==> config.mk <==
export PLATFORM = asap7
export DESIGN_NAME = acm_uart_bridge
export DESIGN_NICKNAME = d
export VERILOG_FILES = /design/src/rtl/acm_uart_bridge.sv
export SDC_FILE = /design/constraint.sdc
export NUM_CORES = 1
export LEC_CHECK = 0
export BUFFER_PORTS_ARGS = -buffer_cell BUFx4_ASAP7_75t_R
export CAP_MARGIN = 0
export CORE_AREA = 0.5 0.5 16.3 16.5
export CORNER = TC
export DETAILED_ROUTE_END_ITERATION = 8
export DIE_AREA = 0 0 16.8 17
export GPL_TIMING_DRIVEN = 0
export HOLD_SLACK_MARGIN = 6.0
export PLACE_DENSITY = 0.58
export SLEW_MARGIN = 25
export SYNTH_ARGS = -nofsm -noshare
export SYNTH_HDL_FRONTEND = slang
export SYNTH_SLANG_ARGS = --single-unit
==> constraint.sdc <==
# times in ps, capacitances in fF
create_clock -name clk -period 900 [get_ports clk]
set_input_delay 90 -clock clk [delete_from_list [all_inputs] [get_ports clk]]
set_output_delay 90 -clock clk [all_outputs]
set_load 1 [all_outputs]
==> src/rtl/acm_uart_bridge.sv <==
// UART <-> muacm stream bridge: 8N1 transmitter, receiver with byte FIFO,
// and an idle-line flush request generator for partial USB packets.
module acm_uart_bridge #(
    parameter int DIV        = 416,
    parameter int IDLE_FLUSH = 16,
    parameter int FIFO_DEPTH = 4
) (
    input  logic       clk,
    input  logic       rst,
    input  logic       uart_rx,
    output logic       uart_tx,
    output logic [7:0] in_data,
    output logic       in_last,
    output logic       in_valid,
    input  logic       in_ready,
    output logic       in_flush_now,
    output logic       in_flush_time,
    input  logic [7:0] out_data,
    input  logic       out_last,
    input  logic       out_valid,
    output logic       out_ready,
    output logic       rx_overflow,
    output logic       rx_frame_err
);

    localparam int AW = $clog2(FIFO_DEPTH);
    localparam logic [15:0] DIV_M1  = 16'(DIV - 1);
    localparam logic [15:0] HALF_M1 = 16'(DIV / 2 - 1);
    localparam logic [7:0]  IFL_M1  = 8'(IDLE_FLUSH - 1);
    localparam logic [AW:0] CNT_FULL = (AW + 1)'(FIFO_DEPTH);

    typedef enum logic [1:0] {S_IDLE, S_START, S_DATA, S_STOP} state_e;

    // TX state
    state_e      tx_state_q, tx_state_d;
    logic [15:0] tx_cnt_q, tx_cnt_d;
    logic [2:0]  tx_bit_q, tx_bit_d;
    logic [7:0]  tx_shift_q, tx_shift_d;
    logic        tx_q, tx_d;

    // RX state
    logic        rx_s1_q, rx_s2_q, rx_s3_q;
    state_e      rx_state_q, rx_state_d;
    logic [15:0] rx_cnt_q, rx_cnt_d;
    logic [2:0]  rx_bit_q, rx_bit_d;
    logic [7:0]  rx_shift_q, rx_shift_d;
    logic        rx_done, rx_good, rx_fall, rx_start;

    // FIFO state
    logic [7:0]  mem_q [FIFO_DEPTH];
    logic [AW-1:0] wr_ptr_q, wr_ptr_d, rd_ptr_q, rd_ptr_d;
    logic [AW:0] cnt_q, cnt_d;
    logic        push, pop, full;
    logic        ovf_q, ovf_d, ferr_q, ferr_d;

    // Idle flush state
    logic        armed_q, armed_d, expired_q, expired_d;
    logic        flush_q, flush_d;
    logic [15:0] idle_div_q, idle_div_d;
    logic [7:0]  idle_bits_q, idle_bits_d;

    logic unused_out_last;
    assign unused_out_last = out_last;

    assign uart_tx       = tx_q;
    assign out_ready     = (tx_state_q == S_IDLE) && !rst;
    assign in_valid      = (cnt_q != '0);
    assign in_data       = mem_q[rd_ptr_q];
    assign in_last       = 1'b0;
    assign in_flush_time = 1'b1;
    assign in_flush_now  = flush_q;
    assign rx_overflow   = ovf_q;
    assign rx_frame_err  = ferr_q;

    // TX next state: shift out start, 8 data bits LSB first, stop
    always_comb begin
        tx_state_d = tx_state_q;
        tx_cnt_d   = tx_cnt_q;
        tx_bit_d   = tx_bit_q;
        tx_shift_d = tx_shift_q;
        tx_d       = tx_q;
        unique case (tx_state_q)
            S_IDLE: begin
                tx_d = 1'b1;
                if (out_valid) begin
                    tx_shift_d = out_data;
                    tx_d       = 1'b0;
                    tx_cnt_d   = '0;
                    tx_state_d = S_START;
                end
            end
            S_START: begin
                if (tx_cnt_q == DIV_M1) begin
                    tx_cnt_d   = '0;
                    tx_bit_d   = '0;
                    tx_d       = tx_shift_q[0];
                    tx_shift_d = {1'b0, tx_shift_q[7:1]};
                    tx_state_d = S_DATA;
                end else begin
                    tx_cnt_d = tx_cnt_q + 16'd1;
                end
            end
            S_DATA: begin
                if (tx_cnt_q == DIV_M1) begin
                    tx_cnt_d = '0;
                    if (tx_bit_q == 3'd7) begin
                        tx_d       = 1'b1;
                        tx_state_d = S_STOP;
                    end else begin
                        tx_bit_d   = tx_bit_q + 3'd1;
                        tx_d       = tx_shift_q[0];
                        tx_shift_d = {1'b0, tx_shift_q[7:1]};
                    end
                end else begin
                    tx_cnt_d = tx_cnt_q + 16'd1;
                end
            end
            S_STOP: begin
                if (tx_cnt_q == DIV_M1) begin
                    tx_cnt_d   = '0;
                    tx_state_d = S_IDLE;
                end else begin
                    tx_cnt_d = tx_cnt_q + 16'd1;
                end
            end
            default: tx_state_d = S_IDLE;
        endcase
    end

    assign rx_fall  = rx_s3_q & ~rx_s2_q;
    assign rx_start = (rx_state_q == S_IDLE) && rx_fall;

    // RX next state: mid-bit sampling from the detected start edge
    always_comb begin
        rx_state_d = rx_state_q;
        rx_cnt_d   = rx_cnt_q;
        rx_bit_d   = rx_bit_q;
        rx_shift_d = rx_shift_q;
        rx_done    = 1'b0;
        rx_good    = 1'b0;
        unique case (rx_state_q)
            S_IDLE: begin
                if (rx_fall) begin
                    rx_cnt_d   = '0;
                    rx_state_d = S_START;
                end
            end
            S_START: begin
                if (rx_cnt_q == HALF_M1) begin
                    rx_cnt_d   = '0;
                    rx_bit_d   = '0;
                    rx_state_d = rx_s2_q ? S_IDLE : S_DATA;
                end else begin
                    rx_cnt_d = rx_cnt_q + 16'd1;
                end
            end
            S_DATA: begin
                if (rx_cnt_q == DIV_M1) begin
                    rx_cnt_d   = '0;
                    rx_shift_d = {rx_s2_q, rx_shift_q[7:1]};
                    if (rx_bit_q == 3'd7) rx_state_d = S_STOP;
                    else rx_bit_d = rx_bit_q + 3'd1;
                end else begin
                    rx_cnt_d = rx_cnt_q + 16'd1;
                end
            end
            S_STOP: begin
                if (rx_cnt_q == DIV_M1) begin
                    rx_cnt_d   = '0;
                    rx_done    = 1'b1;
                    rx_good    = rx_s2_q;
                    rx_state_d = S_IDLE;
                end else begin
                    rx_cnt_d = rx_cnt_q + 16'd1;
                end
            end
            default: rx_state_d = S_IDLE;
        endcase
    end

    // FIFO control; a pop frees the slot a same-cycle push needs
    always_comb begin
        full     = (cnt_q == CNT_FULL);
        pop      = in_valid && in_ready;
        push     = rx_done && rx_good && (!full || pop);
        ovf_d    = rx_done && rx_good && full && !pop;
        ferr_d   = rx_done && !rx_good;
        wr_ptr_d = push ? wr_ptr_q + AW'(1) : wr_ptr_q;
        rd_ptr_d = pop ? rd_ptr_q + AW'(1) : rd_ptr_q;
        cnt_d    = cnt_q;
        if (push && !pop) cnt_d = cnt_q + (AW + 1)'(1);
        else if (pop && !push) cnt_d = cnt_q - (AW + 1)'(1);
    end

    // Idle timer: arm on push, count bit-times in RX idle, flush when empty
    always_comb begin
        armed_d     = armed_q;
        expired_d   = expired_q;
        idle_div_d  = idle_div_q;
        idle_bits_d = idle_bits_q;
        flush_d     = 1'b0;
        if (push) begin
            armed_d     = 1'b1;
            expired_d   = 1'b0;
            idle_div_d  = '0;
            idle_bits_d = '0;
        end else begin
            if (armed_q && !expired_q) begin
                if (rx_start) begin
                    armed_d = 1'b0;
                end else if (rx_state_q == S_IDLE) begin
                    if (idle_div_q == DIV_M1) begin
                        idle_div_d = '0;
                        if (idle_bits_q == IFL_M1) expired_d = 1'b1;
                        else idle_bits_d = idle_bits_q + 8'd1;
                    end else begin
                        idle_div_d = idle_div_q + 16'd1;
                    end
                end
            end
            if (armed_q && expired_q && cnt_q == '0) begin
                flush_d   = 1'b1;
                armed_d   = 1'b0;
                expired_d = 1'b0;
            end
        end
    end

    // State registers for both paths, FIFO pointers and pulses
    always_ff @(posedge clk or posedge rst) begin
        if (rst) begin
            tx_state_q  <= S_IDLE;
            tx_cnt_q    <= '0;
            tx_bit_q    <= '0;
            tx_shift_q  <= '0;
            tx_q        <= 1'b1;
            rx_s1_q     <= 1'b1;
            rx_s2_q     <= 1'b1;
            rx_s3_q     <= 1'b1;
            rx_state_q  <= S_IDLE;
            rx_cnt_q    <= '0;
            rx_bit_q    <= '0;
            rx_shift_q  <= '0;
            wr_ptr_q    <= '0;
            rd_ptr_q    <= '0;
            cnt_q       <= '0;
            ovf_q       <= 1'b0;
            ferr_q      <= 1'b0;
            armed_q     <= 1'b0;
            expired_q   <= 1'b0;
            flush_q     <= 1'b0;
            idle_div_q  <= '0;
            idle_bits_q <= '0;
        end else begin
            tx_state_q  <= tx_state_d;
            tx_cnt_q    <= tx_cnt_d;
            tx_bit_q    <= tx_bit_d;
            tx_shift_q  <= tx_shift_d;
            tx_q        <= tx_d;
            rx_s1_q     <= uart_rx;
            rx_s2_q     <= rx_s1_q;
            rx_s3_q     <= rx_s2_q;
            rx_state_q  <= rx_state_d;
            rx_cnt_q    <= rx_cnt_d;
            rx_bit_q    <= rx_bit_d;
            rx_shift_q  <= rx_shift_d;
            wr_ptr_q    <= wr_ptr_d;
            rd_ptr_q    <= rd_ptr_d;
            cnt_q       <= cnt_d;
            ovf_q       <= ovf_d;
            ferr_q      <= ferr_d;
            armed_q     <= armed_d;
            expired_q   <= expired_d;
            flush_q     <= flush_d;
            idle_div_q  <= idle_div_d;
            idle_bits_q <= idle_bits_d;
        end
    end

    // FIFO storage; contents are don't-care while the pointers say empty
    always_ff @(posedge clk) begin
        if (push) mem_q[wr_ptr_q] <= rx_shift_q;
    end

endmodule

==> impl_metrics.ini, run 1 <==
[hold_path]
hp-start = uart_rx
holdPathStages = 1
hold_path_end = rx_s1_q
hold_class = in -> reg

[cts]
clockBufferDepth = 2
cts.sinks = 130
cts_tree = built
post_cts_resized = 0
cts-buffers-inserted = 17
postCtsSetupRepairBufs = 0
cts_hold_buffers = 0
insertion_delay_ps = 86
root_buffer = BUFx4
clkSlewWorstSetupHoldPaths_ps = 16
h-tree-depth = 4

[layout]
fin_nets = 838
antenna_cells = 0
drive_gt1_frac = 0.297
final_cell_count_no_fill = 954
seqCellArea_um2 = 46.5
final_common_cell = TIEHIx1
multi_input_area_um2 = 45.9
final_cell_mix = TIEHIx1 (99), DFFASRHQNx1 (98), NAND2x1 (64)
area_growth_pct = 17.3
nFillCells = 1231

[setup_path]
r2r_start = rx_cnt_q[0]
reg2reg_setup_slack_ps = 493
end_kind = output port
worstSetupPathType = reg -> out
r2r_end = cnt_q[2]
worst-endpoint-arrival_ps = 318
worstPathRequired_ps = 810
start_kind = flip-flop
reg2reg_depth = 9
crit_path_max_fanout = 10

[logic_synthesis]
ys_ff_latch = 130
synthFlopType = DFFASRHQNx1
ys_warn_count = 1
async_reset_ff_frac = 0.754
synthCells = 678
synth.avg_cell_area_um2 = 0.144
syn-cell-area_um2 = 97.9
seq_area_frac_synth = 0.475
ys_types = 38

[floorplan]
core_um2 = 250
initial_core_util = 0.391
die_w_um = 16.8
die_h_um = 17
core.rowCount = 59
die_area_um2 = 286
ios = 30

[placed_design]
place.detailed.hpwl_um = 1200
dp.cells = 922
port_buffers = 26
gp_congestion = 0.518

[sta]
slew_headroom = 0.710
period_share = 0.453
tightest_slew_ps = 92.7
skew_ps = 6.81
hold_violations = 0
report.final.slew_viol_count = 0
finalCriticalPeriod_ps = 408
timing.fmax_ghz = 2.45
finalSetupViolations = 0
tns_ps = 0
holdWs_ps = 13.6
rsz0062_at_grt = false

[routing]
routed_wl_um = 1690
wl_m2_um = 709
drc = 0
routedWlPerCell_um = 1.77
dr.first_iter.drc_count = 114
vias = 6331
detail-route-antenna-nets = 0
wl_m3_um = 865
post_drt_via_cell_ratio = 6.64
drtPass1Iterations = 3
routed-wl-m4_um = 87

[grt]
grt_pass1_wl_um = 2840
grtUsageTotal = 0.0760
grt_pass1_vias = 6086
grt_max_degree = 43
grt-ovfl-total = 0

[power]
p_per_area_nw_per_um2 = 3880
ir_drop_uv = 1680
p_leak_uw = 0.0970

[job]
max_cap_viol_count = 0

[run_status]
status = complete, no violations
## critical path: stages (launching register included)
cell and delay, ps:
DFFASRHQNx1 54, BUFx2 36, INVx1 38, OA211x2 52, AO21x1 24, BUFx4 26
## metal layers
metal / share of wire / vias to the layer above / global-route usage
M7: 0 / - / 0
M6: 0 / 0 / 0
M5: 0.016 / 0 / 0.0186
M4: 0.051 / 27 / 0.0197
M3: 0.51 / 248 / 0.154
M2: 0.42 / 3575 / 0.179
M1: - / 2481 / -
## synth_stat cells (all sizes together), types with 4 or more instances
| cell type | count | share of area |
|---|---|---|
| OR5 | 9 | 0.011 |
| BUF | 34 | 0.027 |
| NAND2 | 64 | 0.057 |
| OR2 | 13 | 0.012 |
| OA21 | 27 | 0.028 |
| OA211 | 25 | 0.030 |
| OAI21 | 19 | 0.023 |
| AO21 | 38 | 0.034 |
| AND2 | 57 | 0.052 |
| OR3 | 24 | 0.021 |
| AND3 | 47 | 0.042 |
| OR4 | 9 | 0.0094 |
| AND4 | 10 | 0.010 |
| AND5 | 5 | 0.0060 |
| XNOR2 | 17 | 0.028 |
| NOR2 | 24 | 0.021 |
| NOR3 | 4 | 0.0079 |
| DFFASRHQN | 98 | 0.38 |
| AOI21 | 31 | 0.037 |
| INV | 64 | 0.029 |
| XOR2 | 10 | 0.016 |
| DFFHQN | 32 | 0.095 |
## through the flow
| stage | total power, µW | setup WS (ps) | utilization | cell area, µm² |
|---|---|---|---|---|
| detailed placement | 266 | 501 | 0.436 | 109 |
| global route | 460 | 475 | 0.459 | 115 |
| global placement | 264 | 223 | 0.433 | 108 |
| floorplan | 238 | 360 | - | 102 |
| CTS | 449 | 488 | 0.459 | 115 |
| finish | 446 | 492 | 0.459 | 115 |
## final cells by class
class,count,share of cell area
inverters,64,0.0249
flip-flops and latches,130,0.405
clock inverters,11,0.0132
tie cells,100,0.0381
multi-input cells,448,0.400
clock buffers,21,0.0369
well taps,118,0.0300
repair buffers,28,0.0297
plain buffers,34,0.0230
## worst max path at each step
stage                  from    endpoint  depth (start not counted)
6_report        rd_ptr_q[0]  in_data[2]                          5
5_1_grt         rd_ptr_q[0]  in_data[2]                          5
4_1_cts         rd_ptr_q[0]  in_data[2]                          5
3_5_place_dp   rx_cnt_q[12]    cnt_q[2]                          9
3_3_place_gp            rst   out_ready                          4
2_1_floorplan           rst   out_ready                          2
## report_power, final
group / internal, µW / leakage (µW) / switching [µW]
Combinational: 58.5 / 0.0667 / 50.7
Clock: 105 / 0.00769 / 79.3
Sequential: 143 / 0.0226 / 10.3
Total: 306 / 0.0970 / 140
## sequential cells by signal (all words and copies together) (netlist names), 3 cells and up
register	count
mem_q	32
tx_bit_q	3
rx_shift_q	8
rx_cnt_q	16
idle_bits_q	8
tx_cnt_q	16
idle_div_q	16
rx_bit_q	3
cnt_q	3
tx_shift_q	8
## cells by family after synthesis
| group | Yosys count | share of synthesized area |
|---|---|---|
| AO/OA/AOI/OAI | 150 | 0.167 |
| XOR/XNOR | 27 | 0.0442 |
| adder cells (fa/ha/maj) | 2 | 0.00342 |
| buffers and inverters | 98 | 0.0557 |
| flip-flops | 130 | 0.475 |
| other | 2 | 0.000893 |
| AND/OR/NAND/NOR | 269 | 0.254 |
Power figures use the tool's default switching activity.
==> run 2: changes to the inputs <==
--- a/config.mk
+++ b/config.mk
@@ -5,12 +5,13 @@
 export SDC_FILE = /design/constraint.sdc
 export NUM_CORES = 1
 export LEC_CHECK = 0
+export ABC_AREA = 1
 export BUFFER_PORTS_ARGS = -buffer_cell BUFx4_ASAP7_75t_R
 export CAP_MARGIN = 0
-export CORE_AREA = 0.5 0.5 16.3 16.5
+export CORE_AREA = 0.5 0.5 17.6 17.8
 export CORNER = TC
 export DETAILED_ROUTE_END_ITERATION = 8
-export DIE_AREA = 0 0 16.8 17
+export DIE_AREA = 0 0 18.1 18.3
 export GPL_TIMING_DRIVEN = 0
 export HOLD_SLACK_MARGIN = 6.0
 export PLACE_DENSITY = 0.58
==> constraint.sdc (replaced) <==
# times in ps, capacitances in fF
create_clock -name clk -period 420 [get_ports clk]
set_input_delay 42 -clock clk [delete_from_list [all_inputs] [get_ports clk]]
set_output_delay 42 -clock clk [all_outputs]
set_load 1 [all_outputs]
==> impl_metrics.ini, run 2 <==
[hold_path]
hold_class = in -> reg

[sta]
slew_headroom = 0.593
holdWs_ps = 11.8
period_share = 0.916
tightest_slew_ps = 130
hold_violations = 0
finalSetupViolations = 0
timing.fmax_ghz = 2.60
tns_ps = 0
rsz0062_at_grt = false
finalCriticalPeriod_ps = 385
skew_ps = 10.4
report.final.slew_viol_count = 0

[routing]
drc = 0
routed_wl_um = 1910
detail-route-antenna-nets = 0
dr.first_iter.drc_count = 120
vias = 7170
post_drt_via_cell_ratio = 6.24
drtPass1Iterations = 3
routedWlPerCell_um = 1.66

[logic_synthesis]
ys_top_cells_by_count = NAND2x1 (131), INVx1 (107), DFFASRHQNx1 (98)
synthFlopType = DFFASRHQNx1
syn-cell-area_um2 = 115
yosysMostFrequentCell = NAND2x1
synth.largest_area_cell = DFFASRHQNx1
ys_warn_count = 1
seq_area_frac_synth = 0.404
ys_top_cells_by_area = DFFASRHQNx1 (32%), NAND2x1 (10%), DFFHQNx1 (8.1%), OAI21x1 (7.4%), NOR2x1 (6.9%)
synth_top_area_frac = 0.323
synth.avg_cell_area_um2 = 0.135
synthCells = 850
ys_types = 40
ys_ff_latch = 130
async_reset_ff_frac = 0.754

[power]
p_leak_uw = 0.105
p_total_uw = 986
ir_drop_uv = 2700
intPower_uw = 626
seq_power_share = 0.325
switching_share = 0.365
p_per_area_nw_per_um2 = 7380
power.switching_uw = 359
p_clk_frac = 0.378
p_comb_frac = 0.297

[cts]
h-tree-depth = 4
root_buffer = BUFx4
post_cts_resized = 0
cts_tree = built
insertion_delay_ps = 89
cts.sinks = 130
cts-buffers-inserted = 17
clkSlewWorstSetupHoldPaths_ps = 17
clockBufferDepth = 2

[layout]
antenna_cells = 0
multi_input_area_um2 = 60.4
drive_gt1_frac = 0.201
largest_register_ffs = 32
regMostFlops = mem_q
fin_nets = 1025
final_core_utilization = 0.462
nFillCells = 1538
area_growth_pct = 16.2
final_cell_mix = NAND2x1 (131), INVx1 (106), TIEHIx1 (99)
final_common_cell = NAND2x1
seqCellArea_um2 = 46.5
final_cell_count_no_fill = 1149

[grt]
grt_pass1_wl_um = 3220
grtUsageTotal = 0.0750
grt-ovfl-total = 0
grt_max_degree = 42
grt_pass1_vias = 6775

[setup_path]
crit_path_max_fanout = 10
worstSetupPathType = reg -> reg
reg2reg_setup_slack_ps = 35
cpMaxStageDelayCell = DFFASRHQNx1
start_kind = flip-flop
crit_chain = NAND2x1 > NOR2x1 > NAND2x1 > NOR2x1 > NAND3x1 > BUFx3 > NOR2x1 > FAx1 > INVx1 > AOI21x1 > OAI21x1 > NAND2x1
worstPathRequired_ps = 488
critPathMaxStageDelay_ps = 81
path_delay_family = simple AND/OR/NAND/NOR gates
end_kind = flip-flop
cp_num_buf_inv = 2
worst-endpoint-arrival_ps = 452

[floorplan]
die_w_um = 18.1
die_area_um2 = 331
core.rowCount = 63
initial_core_util = 0.397
core_um2 = 289
die_h_um = 18.3
ios = 30

[run_status]
status = complete, no violations

[job]
max_cap_viol_count = 0

[placed_design]
port_buffers = 26
gp_congestion = 0.531
place.detailed.hpwl_um = 1420
dp.cells = 1102
## run 2: cell types whose count changed after synthesis, moves of 22 or more
| cell | previous run | this run |
|---|---|---|
| NAND3x1 | 3 | 25 |
| NAND2x2 | 0 | 22 |
| OA211x2 | 25 | 0 |
| INVx1 | 63 | 107 |
| OAI21x1 | 19 | 73 |
| NAND2x1 | 64 | 131 |
| AO21x1 | 38 | 75 |
| NOR2x1 | 24 | 90 |
| AND2x2 | 56 | 22 |
## run 2: per-stage QoR
step | worst slack (ps) | cell area [µm²]
final | 35.5 | 134
after global routing | 12.0 | 134
after CTS | 28.7 | 133
after detailed placement | 34.1 | 126
after global placement | 36.5 | 126
after floorplan | 63.2 | 119
## run 2: cells by family after synthesis
kind of cell / after synthesis / synth area share
XOR/XNOR: 20 / 0.0279
AND/OR/NAND/NOR: 372 / 0.328
flip-flops: 130 / 0.404
other: 2 / 0.000761
buffers and inverters: 142 / 0.0695
adder cells (fa/ha/maj): 1 / 0.00178
AO/OA/AOI/OAI: 183 / 0.167
## run 2: cell type report
class                      instances  share of cell area
multi-input combinational        576               0.452
sequential                       130               0.348
inverter                         114              0.0386
timing repair buffer              43              0.0346
tie                              100              0.0327
tap                              126              0.0275
clock buffer                      18              0.0265
buffer                            28              0.0215
clock inverter                    14              0.0186
## run 2: worst paths after layout
kind                       depth (start not counted)             to    startpoint
max reg2reg                                       12       cnt_q[2]  rx_cnt_q[10]
min reg2reg                                        1        rx_s2_q       rx_s1_q
min                                                4  tx_shift_q[0]   out_data[0]
max in group asynchronous                          7        rx_s1_q           rst
min in group asynchronous                          5  tx_shift_q[7]           rst
max                                               12       cnt_q[2]  rx_cnt_q[10]
## run 2: worst reg2reg max path, stage delays in order (launching register included)
cell,delay (ps)
DFFASRHQNx1,81
NAND2x1,41
NOR2x1,22
NAND2x1,18
NOR2x1,17
NAND3x1,23
BUFx3,38
NOR2x1,23
FAx1,39
INVx1,20
AOI21x1,17
OAI21x1,12
NAND2x1,14
## run 2: what timing repair did
action | in CTS | in global routing
hold buffers | 7 | 8
endpoints found under the hold margin | 25 | 13
setup buffers | 0 | 0
## run 2: routing by layer
layer / routed length [µm] / up-vias / GRT usage
M6: 0 / 0 / 0
M7: 0 / - / 0
M5: 37 / 0 / 0.0195
M2: 828 / 4030 / 0.179
M3: 969 / 169 / 0.150
M4: 76 / 43 / 0.0188
M1: - / 2928 / -
## run 2: power by group through the flow
| stage | clock [µW] | combinational [µW] | sequential [µW] |
|---|---|---|---|
| after CTS | 379 | 294 | 321 |
| after global routing | 392 | 310 | 321 |
| after floorplan | 0 | 230 | 326 |
| final | 373 | 293 | 320 |
| after global placement | 0 | 289 | 328 |
| after detailed placement | 0 | 293 | 328 |
